===== src/rtl/spi_flash_responder_if.sv =====
// SPI flash pins plus the synchronous memory read port of spi_flash_responder.
// master = controller/memory side, slave = responder side.
`timescale 1ns/1ps
interface spi_flash_responder_if #(
    parameter int unsigned ADDR_W = 16
);
    logic              spi_csb;
    logic              spi_clk;
    logic              spi_mosi;
    logic              spi_miso;
    logic              spi_miso_oe;
    logic              mem_rd;
    logic [ADDR_W-1:0] mem_addr;
    logic [7:0]        mem_rdata;
    logic              busy;

    modport master (
        output spi_csb, spi_clk, spi_mosi, mem_rdata,
        input  spi_miso, spi_miso_oe, mem_rd, mem_addr, busy
    );

    modport slave (
        input  spi_csb, spi_clk, spi_mosi, mem_rdata,
        output spi_miso, spi_miso_oe, mem_rd, mem_addr, busy
    );
endinterface


===== src/rtl/spi_flash_responder.sv =====
// Device side of a single-bit SPI flash link: oversamples the SPI pins in the clk
// domain, serves READ (0x03) from a synchronous memory port and JEDEC ID (0x9F).
`timescale 1ns/1ps
module spi_flash_responder #(
    parameter int unsigned ADDR_W   = 16,
    parameter logic [23:0] JEDEC_ID = 24'hEF4018
) (
    input  logic                 clk,
    input  logic                 resetn,
    spi_flash_responder_if.slave bus
);
    typedef enum logic [2:0] {
        IDLE,
        CMD,
        ADDR,
        DATA,
        ID,
        IGNORE
    } state_t;

    state_t state, state_next;

    logic              csb_s1, csb_s2;
    logic              sclk_s1, sclk_s2, sclk_prev;
    logic              mosi_s1, mosi_s2;
    logic              rise, fall;
    logic              armed;
    logic [4:0]        bit_cnt;
    logic [2:0]        out_cnt;
    logic [7:0]        cmd_sr;
    logic [7:0]        cmd_next;
    logic [23:0]       addr;
    logic [23:0]       addr_shift;
    logic [23:0]       addr_inc;
    logic [7:0]        out_sr;
    logic [1:0]        id_idx;
    logic [7:0]        id_byte;
    logic              miso_q;
    logic              oe_q;
    logic              mem_rd_q;
    logic              load_q;
    logic [ADDR_W-1:0] mem_addr_q;

    assign rise       = sclk_s2 & ~sclk_prev & ~csb_s2;
    assign fall       = ~sclk_s2 & sclk_prev & ~csb_s2;
    assign cmd_next   = {cmd_sr[6:0], mosi_s2};
    assign addr_shift = {addr[22:0], mosi_s2};
    assign addr_inc   = addr + 24'd1;

    assign bus.spi_miso    = miso_q;
    assign bus.spi_miso_oe = oe_q;
    assign bus.mem_rd      = mem_rd_q;
    assign bus.mem_addr    = mem_addr_q;
    assign bus.busy        = (state != IDLE);

    always_comb begin
        id_byte = 8'hFF;
        case (id_idx)
            2'd1:    id_byte = JEDEC_ID[15:8];
            2'd2:    id_byte = JEDEC_ID[7:0];
            default: id_byte = 8'hFF;
        endcase
    end

    always_ff @(posedge clk) begin
        if (!resetn) state <= IDLE;
        else         state <= state_next;
    end

    always_comb begin
        state_next = state;
        if (csb_s2) begin
            state_next = IDLE;
        end else begin
            case (state)
                IDLE: if (armed) state_next = CMD;
                CMD: begin
                    if (rise && bit_cnt == 5'd7) begin
                        case (cmd_next)
                            8'h03:   state_next = ADDR;
                            8'h9F:   state_next = ID;
                            default: state_next = IGNORE;
                        endcase
                    end
                end
                ADDR:    if (load_q) state_next = DATA;
                default: state_next = state;
            endcase
        end
    end

    always_ff @(posedge clk) begin
        if (!resetn) begin
            csb_s1     <= 1'b0;
            csb_s2     <= 1'b0;
            sclk_s1    <= 1'b0;
            sclk_s2    <= 1'b0;
            sclk_prev  <= 1'b0;
            mosi_s1    <= 1'b0;
            mosi_s2    <= 1'b0;
            armed      <= 1'b0;
            bit_cnt    <= '0;
            out_cnt    <= '0;
            cmd_sr     <= '0;
            addr       <= '0;
            out_sr     <= '0;
            id_idx     <= '0;
            miso_q     <= 1'b0;
            oe_q       <= 1'b0;
            mem_rd_q   <= 1'b0;
            load_q     <= 1'b0;
            mem_addr_q <= '0;
        end else begin
            csb_s1    <= bus.spi_csb;
            csb_s2    <= csb_s1;
            sclk_s1   <= bus.spi_clk;
            sclk_s2   <= sclk_s1;
            sclk_prev <= sclk_s2;
            mosi_s1   <= bus.spi_mosi;
            mosi_s2   <= mosi_s1;
            mem_rd_q  <= 1'b0;
            // a read already on the bus is dropped here if csb went high meanwhile
            load_q    <= mem_rd_q & ~csb_s2;

            if (csb_s2) begin
                // armed only after csb seen high, so a reset mid-transaction never resumes it
                armed   <= 1'b1;
                oe_q    <= 1'b0;
                miso_q  <= 1'b0;
                bit_cnt <= '0;
                out_cnt <= '0;
            end else begin
                case (state)
                    IDLE: begin
                        bit_cnt <= '0;
                        out_cnt <= '0;
                    end
                    CMD: begin
                        if (rise) begin
                            cmd_sr  <= cmd_next;
                            bit_cnt <= bit_cnt + 5'd1;
                            if (bit_cnt == 5'd7) begin
                                bit_cnt <= '0;
                                if (cmd_next == 8'h9F) begin
                                    out_sr  <= JEDEC_ID[23:16];
                                    id_idx  <= 2'd1;
                                    out_cnt <= '0;
                                    oe_q    <= 1'b1;
                                end
                            end
                        end
                    end
                    ADDR: begin
                        if (rise) begin
                            addr    <= addr_shift;
                            bit_cnt <= bit_cnt + 5'd1;
                            if (bit_cnt == 5'd23) begin
                                mem_rd_q   <= 1'b1;
                                mem_addr_q <= addr_shift[ADDR_W-1:0];
                            end
                        end
                        if (load_q) begin
                            out_sr  <= bus.mem_rdata;
                            out_cnt <= '0;
                            oe_q    <= 1'b1;
                        end
                    end
                    DATA: begin
                        if (fall) begin
                            miso_q  <= out_sr[7];
                            out_sr  <= {out_sr[6:0], 1'b0};
                            out_cnt <= out_cnt + 3'd1;
                            // prefetch the next byte while its predecessor's last bit is on the wire
                            if (out_cnt == 3'd7) begin
                                addr       <= addr_inc;
                                mem_rd_q   <= 1'b1;
                                mem_addr_q <= addr_inc[ADDR_W-1:0];
                            end
                        end
                        if (load_q) out_sr <= bus.mem_rdata;
                    end
                    ID: begin
                        if (fall) begin
                            miso_q  <= out_sr[7];
                            out_cnt <= out_cnt + 3'd1;
                            if (out_cnt == 3'd7) begin
                                out_sr <= id_byte;
                                if (id_idx != 2'd3) id_idx <= id_idx + 2'd1;
                            end else begin
                                out_sr <= {out_sr[6:0], 1'b0};
                            end
                        end
                    end
                    default: begin
                        oe_q <= 1'b0;
                    end
                endcase
            end
        end
    end
endmodule


===== src/flat_wrapper.sv =====
// flat-port wrapper written by rule: the top's interface ports become plain ports
module spi_flash_responder_flat 
#(
    parameter int unsigned ADDR_W   = 16,
    parameter logic [23:0] JEDEC_ID = 24'hEF4018
)
  (clk, resetn, bus_spi_csb, bus_spi_clk, bus_spi_mosi, bus_mem_rdata, bus_spi_miso, bus_spi_miso_oe, bus_mem_rd, bus_mem_addr, bus_busy);
  spi_flash_responder_if #(.ADDR_W(ADDR_W)) bus_i ();
  input  logic clk;
  input  logic resetn;
  input wire logic [$bits(bus_i.spi_csb)-1:0] bus_spi_csb;
  input wire logic [$bits(bus_i.spi_clk)-1:0] bus_spi_clk;
  input wire logic [$bits(bus_i.spi_mosi)-1:0] bus_spi_mosi;
  input wire logic [$bits(bus_i.mem_rdata)-1:0] bus_mem_rdata;
  output wire logic [$bits(bus_i.spi_miso)-1:0] bus_spi_miso;
  output wire logic [$bits(bus_i.spi_miso_oe)-1:0] bus_spi_miso_oe;
  output wire logic [$bits(bus_i.mem_rd)-1:0] bus_mem_rd;
  output wire logic [$bits(bus_i.mem_addr)-1:0] bus_mem_addr;
  output wire logic [$bits(bus_i.busy)-1:0] bus_busy;
  assign bus_i.spi_csb = bus_spi_csb;
  assign bus_i.spi_clk = bus_spi_clk;
  assign bus_i.spi_mosi = bus_spi_mosi;
  assign bus_i.mem_rdata = bus_mem_rdata;
  assign bus_spi_miso = bus_i.spi_miso;
  assign bus_spi_miso_oe = bus_i.spi_miso_oe;
  assign bus_mem_rd = bus_i.mem_rd;
  assign bus_mem_addr = bus_i.mem_addr;
  assign bus_busy = bus_i.busy;
  spi_flash_responder #(.ADDR_W(ADDR_W), .JEDEC_ID(JEDEC_ID)) u_core (.clk(clk), .resetn(resetn), .bus(bus_i));
endmodule

===== config.mk =====
export PLATFORM = ihp-sg13g2
export DESIGN_NAME = spi_flash_responder_flat
export DESIGN_NICKNAME = d
export VERILOG_FILES = /design/src/rtl/spi_flash_responder_if.sv /design/src/rtl/spi_flash_responder.sv /design/src/flat_wrapper.sv
export SDC_FILE = /design/constraint.sdc
export NUM_CORES = 1
export LEC_CHECK = 0
export ABC_AREA = 1
export BUFFER_PORTS_ARGS = -buffer_cell sg13g2_buf_2
export CAP_MARGIN = 10
export CORE_ASPECT_RATIO = 1.25
export CORE_MARGIN = 20
export CORE_UTILIZATION = 45
export CTS_CLUSTER_DIAMETER = 120
export DETAILED_ROUTE_END_ITERATION = 16
export HOLD_SLACK_MARGIN = 0.08
export PLACE_DENSITY_LB_ADDON = 0.15
export RECOVER_POWER = 25
export SLEW_MARGIN = 40
export SYNTH_ARGS = -nofsm -noshare
export SYNTH_HDL_FRONTEND = slang
export SYNTH_SLANG_ARGS = --single-unit

===== constraint.sdc =====
create_clock -name clk -period 2.2 [get_ports clk]
set_input_delay 0.33 -clock clk [delete_from_list [all_inputs] [get_ports clk]]
set_output_delay 0.33 -clock clk [all_outputs]
set_load 0.02 [all_outputs]

==> results of run 1 <==
registers in the layout (all words and copies together) (netlist names), 2 cells and up:
register / cells
u_core.addr: 16
u_core.bit_cnt: 5
u_core.bus.mem_addr: 16
u_core.cmd_sr: 7
u_core.id_idx: 2
u_core.out_cnt: 3
u_core.out_sr: 8
u_core.state: 3
final cells by class:
cell class / count / area (sq um) / share of cell area
clock buffer: 17 / 392 / 0.0491
clock inverter: 8 / 43.5 / 0.00546
sequential: 72 / 3530 / 0.442
multi-input combinational: 294 / 2660 / 0.333
timing repair buffer: 54 / 423 / 0.0530
inverter: 71 / 410 / 0.0514
tie: 72 / 523 / 0.0655
cell families (layout without fill, tap and decap cells):
family	count (synthesis)	after routing	synth area share
AOI/OAI and AO/OA	145	145	0.205
other	1	72	0.00107
DFF	72	72	0.520
buffers and inverters	87	150	0.0877
and+or+nand+nor	146	146	0.180
xor gates and xnor gates	3	3	0.00642
cells in the mapped netlist, drive strengths merged (2+ instances only):
| master | n | area [sq um] |
|---|---|---|
| nor2b | 6 | 54.4 |
| dfrbpq | 72 | 3530 |
| nand3 | 8 | 72.6 |
| a22oi | 6 | 65.1 |
| nor3 | 13 | 132 |
| a221oi | 8 | 116 |
| nor4 | 6 | 65.3 |
| nand2b | 4 | 36.3 |
| a21oi | 73 | 673 |
| xnor2 | 3 | 43.5 |
| nand4 | 4 | 43.5 |
| nand2 | 46 | 359 |
| buf | 16 | 185 |
| and3 | 2 | 25.4 |
| o21ai | 55 | 499 |
| nor2 | 52 | 385 |
| inv | 71 | 410 |
| a21o | 3 | 38.1 |
| and2 | 3 | 27.2 |
through the flow:
| stage | util | total power [mW] | setup slack (ps) | hold WS [ps] |
|---|---|---|---|---|
| 6_report | 0.551 | 3.69 | 574 | 142 |
| 5_1_grt | 0.551 | 3.88 | 434 | 113 |
| 4_1_cts | 0.553 | 3.72 | 597 | 127 |
| 3_5_place_dp | 0.523 | 2.79 | 612 | 247 |
| 3_3_place_gp | 0.523 | 2.78 | 659 | 244 |
| 2_1_floorplan | - | 2.63 | 991 | 241 |
per-layer routing:
metal,GRT usage,vias up,part of all wire,wire length (um)
Metal3,0.0920,69,0.40,4730
Metal5,0,-,0,0
Metal1,-,1760,-,-
Metal4,0.000693,0,0.035,415
Metal2,0.176,1406,0.56,6630
where the power goes:
part	total [mW]	switching, mW	internal [mW]
clock network	0.915	0.357	0.558
registers	2.16	0.104	2.05
logic	0.618	0.403	0.215
total	3.69	0.863	2.83
how the worst max path moves through the flow:
stage               cells after the start         endpoint            start  slack, ps
floorplan                              13  u_core.addr[15]  u_core.state[1]        990
global placement                        8   u_core.addr[7]    u_core.csb_s2        660
detailed placement                     12   u_core.addr[7]  u_core.state[1]        610
CTS                                    12   u_core.addr[7]  u_core.state[1]        600
global route                           12   u_core.addr[5]  u_core.state[1]        430
finish                                 12   u_core.addr[7]  u_core.state[1]        570
worst max-delay path, delay by kind of cell (launching register included):
kind,cells,cell delay (ps)
flops,1,220
buf+inv,5,470
simple gates,4,400
compound gates,3,420
==> key figures, run 1 <==
Worst setup path
  – R2r setup slk: 570 ps
  – CP most frequent cell: nor2_1
  – Worst path max stage delay: 250 ps
  – CP startpoint kind: flip-flop
  – RR Startpoint: u_core.state[1]
  – Crit-path cells: inv_2, nor2_1, inv_1, nor2_1, inv_2, nor2_1, nor3_1, o21ai_1, inv_8, buf_1, o21ai_1, a21oi_1
  – CP endpoint kind: flip-flop
  – FF-to-FF path depth: 12
  – Kind of critical path: flip-flop to flip-flop
  – Worst R2R End: u_core.addr[7]
  – Worst EP arrival: 1830 ps
  – Slowest library cell on the worst path: o21ai_1
  – Critical Path Fanout Max: 8
  – WP data required: 2410 ps

Timing
  – RSZ-0062 raised after global routing: no
  – Slew @ Worst Pin: between 600 and 700 ps
  – Worst rel slew slack: 0.752
  – Clk_skew: around 3.7 ps
  – Max Slew Vio Count: 0
  – Final Critical Period: about 1600 ps
  – Pins over their fanout limit: 1
  – Hold Vio Cnt, Final: 0
  – Setup tns final: 0 ps
  – Fin crit share: 0.739
  – FMAX: between 0.6 and 0.7 GHz
  – Final setup vio count: 0

Detailed routing
  – Wirelength per Cell: between 20 and 25 um
  – Final wirelength: about 12000 um
  – Routed Antenna Nets: 0
  – Vias: ~3200
  – Detailed router's first-iteration violation count: ~190
  – Drt drc: 0
  – Detailed Routing Iterations Pass 1: 4
  – Via density per instance: roughly 5.5

Floorplanning
  – Number of I/O pins: 33
  – Die width: 150 um
  – Die Ht: roughly 180 um
  – Tap cells: 0
  – Placeable Area: between 0.01 and 0.015 sq mm
  – Std cell rows: 35
  – Die area: 0.0266 sq mm
  – Initial core utilization: 0.469

Final layout
  – Synth-to-Final Area Change: 17.5%
  – Post-Layout Cell Count: between 500 and 600
  – Commonest non-fill, non-tap cell in the layout: inv_1
  – Commonest cells after routing, fill and taps aside: inv_1 (74), dfrbpq_1 (72), tiehi (72), a21oi_1 (71), o21ai_1 (55)
  – Nets@finish: roughly 600
  – Ant. Diodes: 0
  – Post-route design area: between 0.007 and 0.008 sq mm
  – Fillers: 848
  – Layout cell share with drive strength beyond 1: 0.0884

Synthesis
  – Top_reg_cell synth: dfrbpq_1
  – Synth Register Bits: 72
  – Seq/Total Area, Yosys: 0.520
  – Post-synth cell types: 32
  – Synth Instances: about 450
  – Syn avg cell area: about 15 sq um
  – Netlist Area Pre-Place: between 0.006 and 0.007 sq mm
  – Synth warnings: 1

Global route
  – Vias in the first global route: around 3200
  – Global-route wire length before repair: a little under 20000 um
  – Tot GR Track Use: 0.0647
  – Largest net degree at the start of global routing: 17
  – Initial antenna violation count: 0
  – Total global routing overflow: 0

Placed design
  – PortBufs: 32
  – Placed inst area: around 0.0076 sq mm
  – Placed insts: approximately 560
  – Routability cong.: 0.487
  – Post-detail-place hpwl: slightly above 9000 um

Clock tree
  – Root Driver: buf_4
  – Worst skew pair latency: around 330 ps
  – CTS Sinks: 72
  – # resized after CTS: 0
  – H-Tree Depth: 4
  – CTS buffer count: 17
  – Hold_buf cts: 0
  – Clk slew on worst S/H paths: approximately 30 ps
  – TritonCTS clock tree: built
  – Setup Fix Bufs, Post-CTS: 0
  – Clock Path Buffers: 2

Flow run
  – Max-cap violations: 0

Pwr
  – P per Cell Area: around 460 mW/mm^2
  – Leak: between 400 and 500 nW
  – Peak supply drop: ~4.4 mV

Worst hold path
  – Hold Path End: u_core.csb_s1
  – Cell depth of the worst hold path: 3
  – Hold_sp: bus_spi_csb
  – HP Class: input port to flip-flop

Outcome
  – Status: finished, violations left
  – Violations in the final reports: fanout limit
Power figures use the tool's default switching activity.
==> run 2: changes to the inputs <==
- clock period: 2.2 -> 1.4 ns (I/O delays scaled with it)
==> key figures, run 2 (same netlist as run 1, synthesis figures left out) <==
Final layout
  – Nets@finish: 637 (+7.1%)
  – Synth-to-Final Area Change: 25.1%
  – Utilization after layout: 0.586 (+0.0355)
  – Ant. Diodes: 0 (unchanged)
  – Post-Layout Cell Count: 630 (+7.1%)
  – Layout cell share with drive strength beyond 1: 0.137 (+0.0481)
  – Commonest cells after routing, fill and taps aside: inv_1 (72), tiehi (72), buf_1 (67), dfrbpq_1 (67), a21oi_1 (66)
  – Post-route design area: 0.00849 sq mm (+6.4%)

Worst setup path
  – CP startpoint kind: flip-flop
  – Worst EP arrival: 1560 ps (-270 ps)
  – WP data required: 1610 ps (-800 ps)
  – Critical Path Fanout Max: 3 (-5)
  – Crit-path cells: nand2_2, nor3_2, nand4_1, nor3_2, nand3_1, nand2_2, nand3_1, nand2_2, a21oi_2
  – Slowest library cell on the worst path: nand4_1
  – Buffers plus inverters on the worst setup path: 0 (-5)
  – Kind of cell adding the most delay to the critical path: simple AND/OR/NAND/NOR gates
  – Kind of critical path: flip-flop to flip-flop
  – CP most frequent cell: nand2_2
  – CP endpoint kind: flip-flop
  – Worst path max stage delay: 210 ps (-40 ps)

Pwr
  – Peak supply drop: 8.10 mV (+82%)
  – P per Cell Area: 705 mW/mm^2 (+52%)
  – Pwr Total: 5.98 mW (+62%)
  – Leak: 412 nW (-5.1%)

Placed design
  – Routability cong.: 0.485 (-0.51%)
  – Placed insts: 588 (+4.4%)
  – PortBufs: 32 (unchanged)
  – Post-detail-place hpwl: 9210 um (-1.3%)
  – Pre-CTS setup slack: 18.2 ps (-594 ps)
  – Placed inst area: 0.00778 sq mm (+2.8%)

Timing
  – Fin crit share: 0.962 (+0.223)
  – Setup ws final: 53.6 ps (-521 ps)
  – FMAX: 0.743 GHz (+21%)
  – Final Critical Period: 1350 ps (-279 ps)
  – Slew @ Worst Pin: 315 ps (-306 ps)
  – Worst rel slew slack: 0.874 (+0.122)
  – RSZ-0062 raised after global routing: yes
  – Fin Hold WS: 163 ps (+21.7 ps)
  – Pins over their fanout limit: 1 (unchanged)
  – Setup tns final: 0 ps (unchanged)
  – Hold Vio Cnt, Final: 0 (unchanged)
  – Clk_skew: 3.60 ps (-0.0871 ps)
  – Max Slew Vio Count: 0 (unchanged)
  – Final setup vio count: 0 (unchanged)

Floorplanning
  – Placeable Area: 0.0145 sq mm (unchanged)
  – Die area: 0.0266 sq mm (unchanged)
  – Die width: 150 um (unchanged)
  – Std cell rows: 35 (unchanged)
  – Tap cells: 0 (unchanged)
  – Number of I/O pins: 33 (unchanged)
  – Die Ht: 177 um (unchanged)
  – Initial core utilization: 0.469 (unchanged)

Clock tree
  – CTS Sinks: 72 (unchanged)
  – CTS buffer count: 17 (unchanged)
  – Worst skew pair latency: 330 ps (about the same)
  – Clock Path Buffers: 2 (unchanged)
  – Root Driver: buf_4
  – TritonCTS clock tree: built
  – Clk slew on worst S/H paths: 30 ps (about the same)
  – H-Tree Depth: 4 (unchanged)

Global route
  – Initial antenna violation count: 0 (unchanged)
  – Global-route wire length before repair: 19200 um (-1.4%)
  – Tot GR Track Use: 0.0635 (-0.00126)
  – Total global routing overflow: 0 (unchanged)
  – Vias in the first global route: 3314 (+4.0%)
  – Largest net degree at the start of global routing: 17 (unchanged)

Outcome
  – Status: finished, violations left
  – Violations in the final reports: fanout limit

Worst hold path
  – HP Class: input port to flip-flop

Detailed routing
  – Routed Antenna Nets: 0 (unchanged)
  – Via density per instance: 5.44 (-1.0%)
  – Detailed router's first-iteration violation count: 153 (-21%)
  – Detailed Routing Iterations Pass 1: 4 (unchanged)
  – Final wirelength: 12200 um (+3.9%)
  – Metal4 routed WL: 414 um (-0.24%)
  – Vias: 3430 (+6.0%)
  – Wire length on Metal2: 7060 um (+6.5%)
  – Drt drc: 0 (unchanged)
  – Metal3 Routed Length: 4750 um (+0.47%)
  – Wirelength per Cell: 19.4 um (-3.1%)

Flow run
  – Max-cap violations: 0 (unchanged)
run 2: cell types whose count changed in the layout (fill, tap and decap cells not counted), moves of 5 or more:
cell / previous run / this run
dfrbpq_2: 0 / 5
nor3_2: 2 / 7
nor3_1: 11 / 6
buf_1: 37 / 67
dfrbpq_1: 72 / 67
a21oi_2: 2 / 7
a21oi_1: 71 / 66
buf_2: 17 / 22
run 2: path summary, 6_finish.rpt:
path | slack, ps | end | cells past startpoint | startpoint
worst min register to register | 260 | u_core.mosi_s2 | 2 | u_core.mosi_s1
worst max register to register | 50 | u_core.addr[15] | 9 | u_core.addr[2]
worst min-delay path | 160 | u_core.out_sr[0] | 5 | bus_mem_rdata[0]
worst max-delay path | 50 | u_core.addr[15] | 9 | u_core.addr[2]
run 2: cell type report:
| class | count | area [sq um] |
|---|---|---|
| repair buffers | 96 | 813 |
| fillers | 812 | 5990 |
| clock buffers | 17 | 392 |
| tie cells | 72 | 523 |
| flip-flops and latches | 72 | 3540 |
| inverters | 71 | 414 |
| clock inverters | 8 | 43.5 |
| multi-input cells | 294 | 2770 |
run 2: layer usage:
metal | global-route usage | up-vias | part of all wire
Metal5 | 0 | - | 0
Metal4 | 0.000867 | 0 | 0.034
Metal3 | 0.0900 | 75 | 0.39
Metal2 | 0.172 | 1505 | 0.58
Metal1 | - | 1850 | -
run 2: worst min-delay path: stages:
cell and delay (ps):
buf_2 60, a21oi_1 70, nor2_1 50, a21oi_1 50, nor2_1 30
run 2: where the power goes:
group / total [mW] / internal [mW] / switching, mW
clock: 1.44 / 0.877 / 0.564
sequential: 3.39 / 3.23 / 0.159
combinational: 1.15 / 0.447 / 0.702
run 2: repair_timing:
action / 4_1_cts / 5_1_grt
setup endpoints to repair: 0 / 43
hold buffers: 3 / 1
setup buffers: 0 / 14
gates resized for setup: 0 / 32
endpoints found under the hold margin: 3 / 1
==> run 3: changes to the inputs <==
- ABC_AREA: 1 -> unset
==> key figures, run 3 <==
Pwr
  – Leak: 536 nW (+30%)
  – Switching part of the total: 0.153 (-0.0852)
  – Combinational Power Share: 0.029 (-0.163)
  – Int Power: 4.60 mW (+0.94%)
  – Flop pwr share: 0.521 (-0.046)
  – P_sw: 0.831 mW (-42%)
  – Pwr Total: 5.43 mW (-9.2%)
  – P per Cell Area: 545 mW/mm^2 (-23%)
  – Peak supply drop: 8.39 mV (+3.6%)
  – Power share of the clock group: 0.450 (+0.209)

Synthesis
  – Top cells by area, synth: dfrbpq_1 (42%), a21oi_1 (6.3%), o21ai_1 (5.5%), buf_8 (3.9%), nand2_1 (3.7%)
  – Leading area contributor after synthesis: dfrbpq_1
  – Synth Register Bits: 72 (unchanged)
  – Top post-synthesis cells by count: dfrbpq_1 (72), a21oi_1 (58), o21ai_1 (51)
  – Synth warnings: 1 (unchanged)
  – Top_reg_cell synth: dfrbpq_1
  – Seq/Total Area, Yosys: 0.421 (-0.0988)
  – Syn avg cell area: 15.2 sq um (+1.4%)
  – Netlist Area Pre-Place: 0.00838 sq mm (+23%)
  – Count leader, synth: dfrbpq_1
  – Post-synth top area share: 0.421 (-0.0988)
  – Post-synth cell types: 41 (+28%)
  – Synth Instances: 553 (+22%)

Worst setup path
  – Kind of critical path: flip-flop to flip-flop
  – FF-to-FF path depth: 7 (-2)
  – R2r setup slk: 80 ps (+30 ps)
  – Worst EP arrival: 1500 ps (-60 ps)
  – Critical Path Fanout Max: 7 (+4)
  – CP endpoint kind: flip-flop
  – CP startpoint kind: flip-flop
  – WP data required: 1590 ps (-20 ps)

Clock tree
  – H-Tree Depth: 4 (unchanged)
  – TritonCTS clock tree: built
  – CTS Sinks: 72 (unchanged)
  – Root Driver: buf_8
  – Worst skew pair latency: 300 ps (-30 ps)
  – Clk slew on worst S/H paths: 30 ps (about the same)
  – CTS buffer count: 17 (unchanged)
  – Clock Path Buffers: 2 (unchanged)

Flow run
  – Max-cap violations: 0 (unchanged)

Timing
  – Final Critical Period: 1320 ps (-28.1 ps)
  – Pins over their fanout limit: 1 (unchanged)
  – Setup ws final: 81.8 ps (+28.1 ps)
  – Worst rel slew slack: 0.885 (+0.0110)
  – Fin crit share: 0.942 (-0.0201)
  – Final setup vio count: 0 (unchanged)
  – RSZ-0062 raised after global routing: yes
  – Setup tns final: 0 ps (unchanged)
  – Hold Vio Cnt, Final: 0 (unchanged)
  – Max Slew Vio Count: 0 (unchanged)
  – FMAX: 0.759 GHz (+2.1%)
  – Clk_skew: 13.8 ps (+10.2 ps)
  – Slew @ Worst Pin: 287 ps (-27.6 ps)

Worst hold path
  – HP Class: input port to flip-flop
  – Cell depth of the worst hold path: 3 (-2)

Detailed routing
  – Vias: 4245 (+24%)
  – Final wirelength: 16100 um (+32%)
  – Wirelength per Cell: 22.8 um (+18%)
  – Detailed router's first-iteration violation count: 282 (+84%)
  – Drt drc: 0 (unchanged)
  – Detailed Routing Iterations Pass 1: 4 (unchanged)
  – Via density per instance: 6.01 (+10%)
  – Routed Antenna Nets: 0 (unchanged)

Floorplanning
  – Die area: 0.0312 sq mm (+17%)
  – Placeable Area: 0.0179 sq mm (+24%)
  – Die width: 162 um (+8.1%)
  – Tap cells: 0 (unchanged)
  – Die Ht: 193 um (+8.6%)
  – Std cell rows: 39 (+11%)
  – Initial core utilization: 0.468 (-0.000671)
  – Number of I/O pins: 33 (unchanged)

Global route
  – Total global routing overflow: 0 (unchanged)
  – Vias in the first global route: 4099 (+24%)
  – Global-route wire length before repair: 25900 um (+35%)
  – Tot GR Track Use: 0.0724 (+0.00897)
  – Initial antenna violation count: 0 (unchanged)
  – Largest net degree at the start of global routing: 17 (unchanged)

Placed design
  – Placed insts: 676 (+15%)
  – Pre-CTS setup slack: 72.2 ps (+54.1 ps)
  – PortBufs: 32 (unchanged)
  – Routability cong.: 0.472 (-2.6%)
  – Post-detail-place hpwl: 12700 um (+38%)

Final layout
  – Layout cell share with drive strength beyond 1: 0.103 (-0.0331)
  – Commonest cells after routing, fill and taps aside: dfrbpq_1 (72), tiehi (72), buf_1 (71), a21oi_1 (58), o21ai_1 (51)
  – Nets@finish: 713 (+12%)
  – Ant. Diodes: 0 (unchanged)
  – Synth-to-Final Area Change: 18.9%
  – Post-Layout Cell Count: 706 (+12%)

Outcome
  – Violations in the final reports: fanout limit
  – Status: finished, violations left
[run 3: layout make-up]
| type | count | area [sq um] |
|---|---|---|
| Inverter | 32 | 180 |
| Clock inverter | 8 | 43.5 |
| Tie cell | 72 | 523 |
| Sequential cell | 72 | 3530 |
| Multi-Input combinational cell | 398 | 4010 |
| Clock buffer | 17 | 749 |
| Fill cell | 1053 | 7940 |
| Timing Repair Buffer | 107 | 927 |
[run 3: path summary, 6_finish.rpt]
path | from | end
max reg2reg | u_core.state[0] | u_core.out_sr[3]
min reg2reg | u_core.sclk_s1 | u_core.sclk_s2
max | u_core.state[0] | u_core.out_sr[3]
min | resetn | u_core.id_idx[0]
[run 3: routing by layer]
metal | part of all wire | wire length, um | track usage
Metal2 | 0.58 | 9370 | 0.208
Metal3 | 0.37 | 5960 | 0.0961
Metal4 | 0.049 | 788 | 0
Metal5 | 0 | 0 | 0
[run 3: through the flow]
stage	hold slack, ps	utilization	cell area [sq um]
floorplan	249	-	8900
global placement	254	0.507	9080
detailed placement	255	0.507	9080
CTS	156	0.554	9920
global route	160	0.557	9960
finish	169	0.557	9960
[run 3: timing repair]
item                                    4_1_cts  5_1_grt
endpoints found under the setup margin        0       21
hold buffers                                  3        0
setup buffers                                 0        2
hold endpoints to repair                      3        0
gates resized for setup                       0        8
[run 3: critical path: stages, from the launching register on]
cell,delay (ps)
dfrbpq_1,240
buf_1,150
buf_1,120
nand2b_1,190
a21o_1,170
a22oi_1,100
and4_1,190
nor3_1,40
[run 3: cell families after synthesis]
kind of cell | count (synthesis) | synth area share
muxes | 14 | 0.0303
and+or+nand+nor | 242 | 0.275
AOI/OAI and AO/OA | 140 | 0.165
xor gates and xnor gates | 2 | 0.00346
buffers and inverters | 82 | 0.105
other | 1 | 0.000866
DFF | 72 | 0.421
[run 3: power groups by stage]
stage	Sequential, mW	Clock (mW)	Combinational, mW
2_1_floorplan	2.85	0	0.114
3_3_place_gp	2.86	0	0.145
3_5_place_dp	2.86	0	0.147
4_1_cts	2.83	2.49	0.152
5_1_grt	2.83	2.58	0.176
6_report	2.83	2.44	0.156
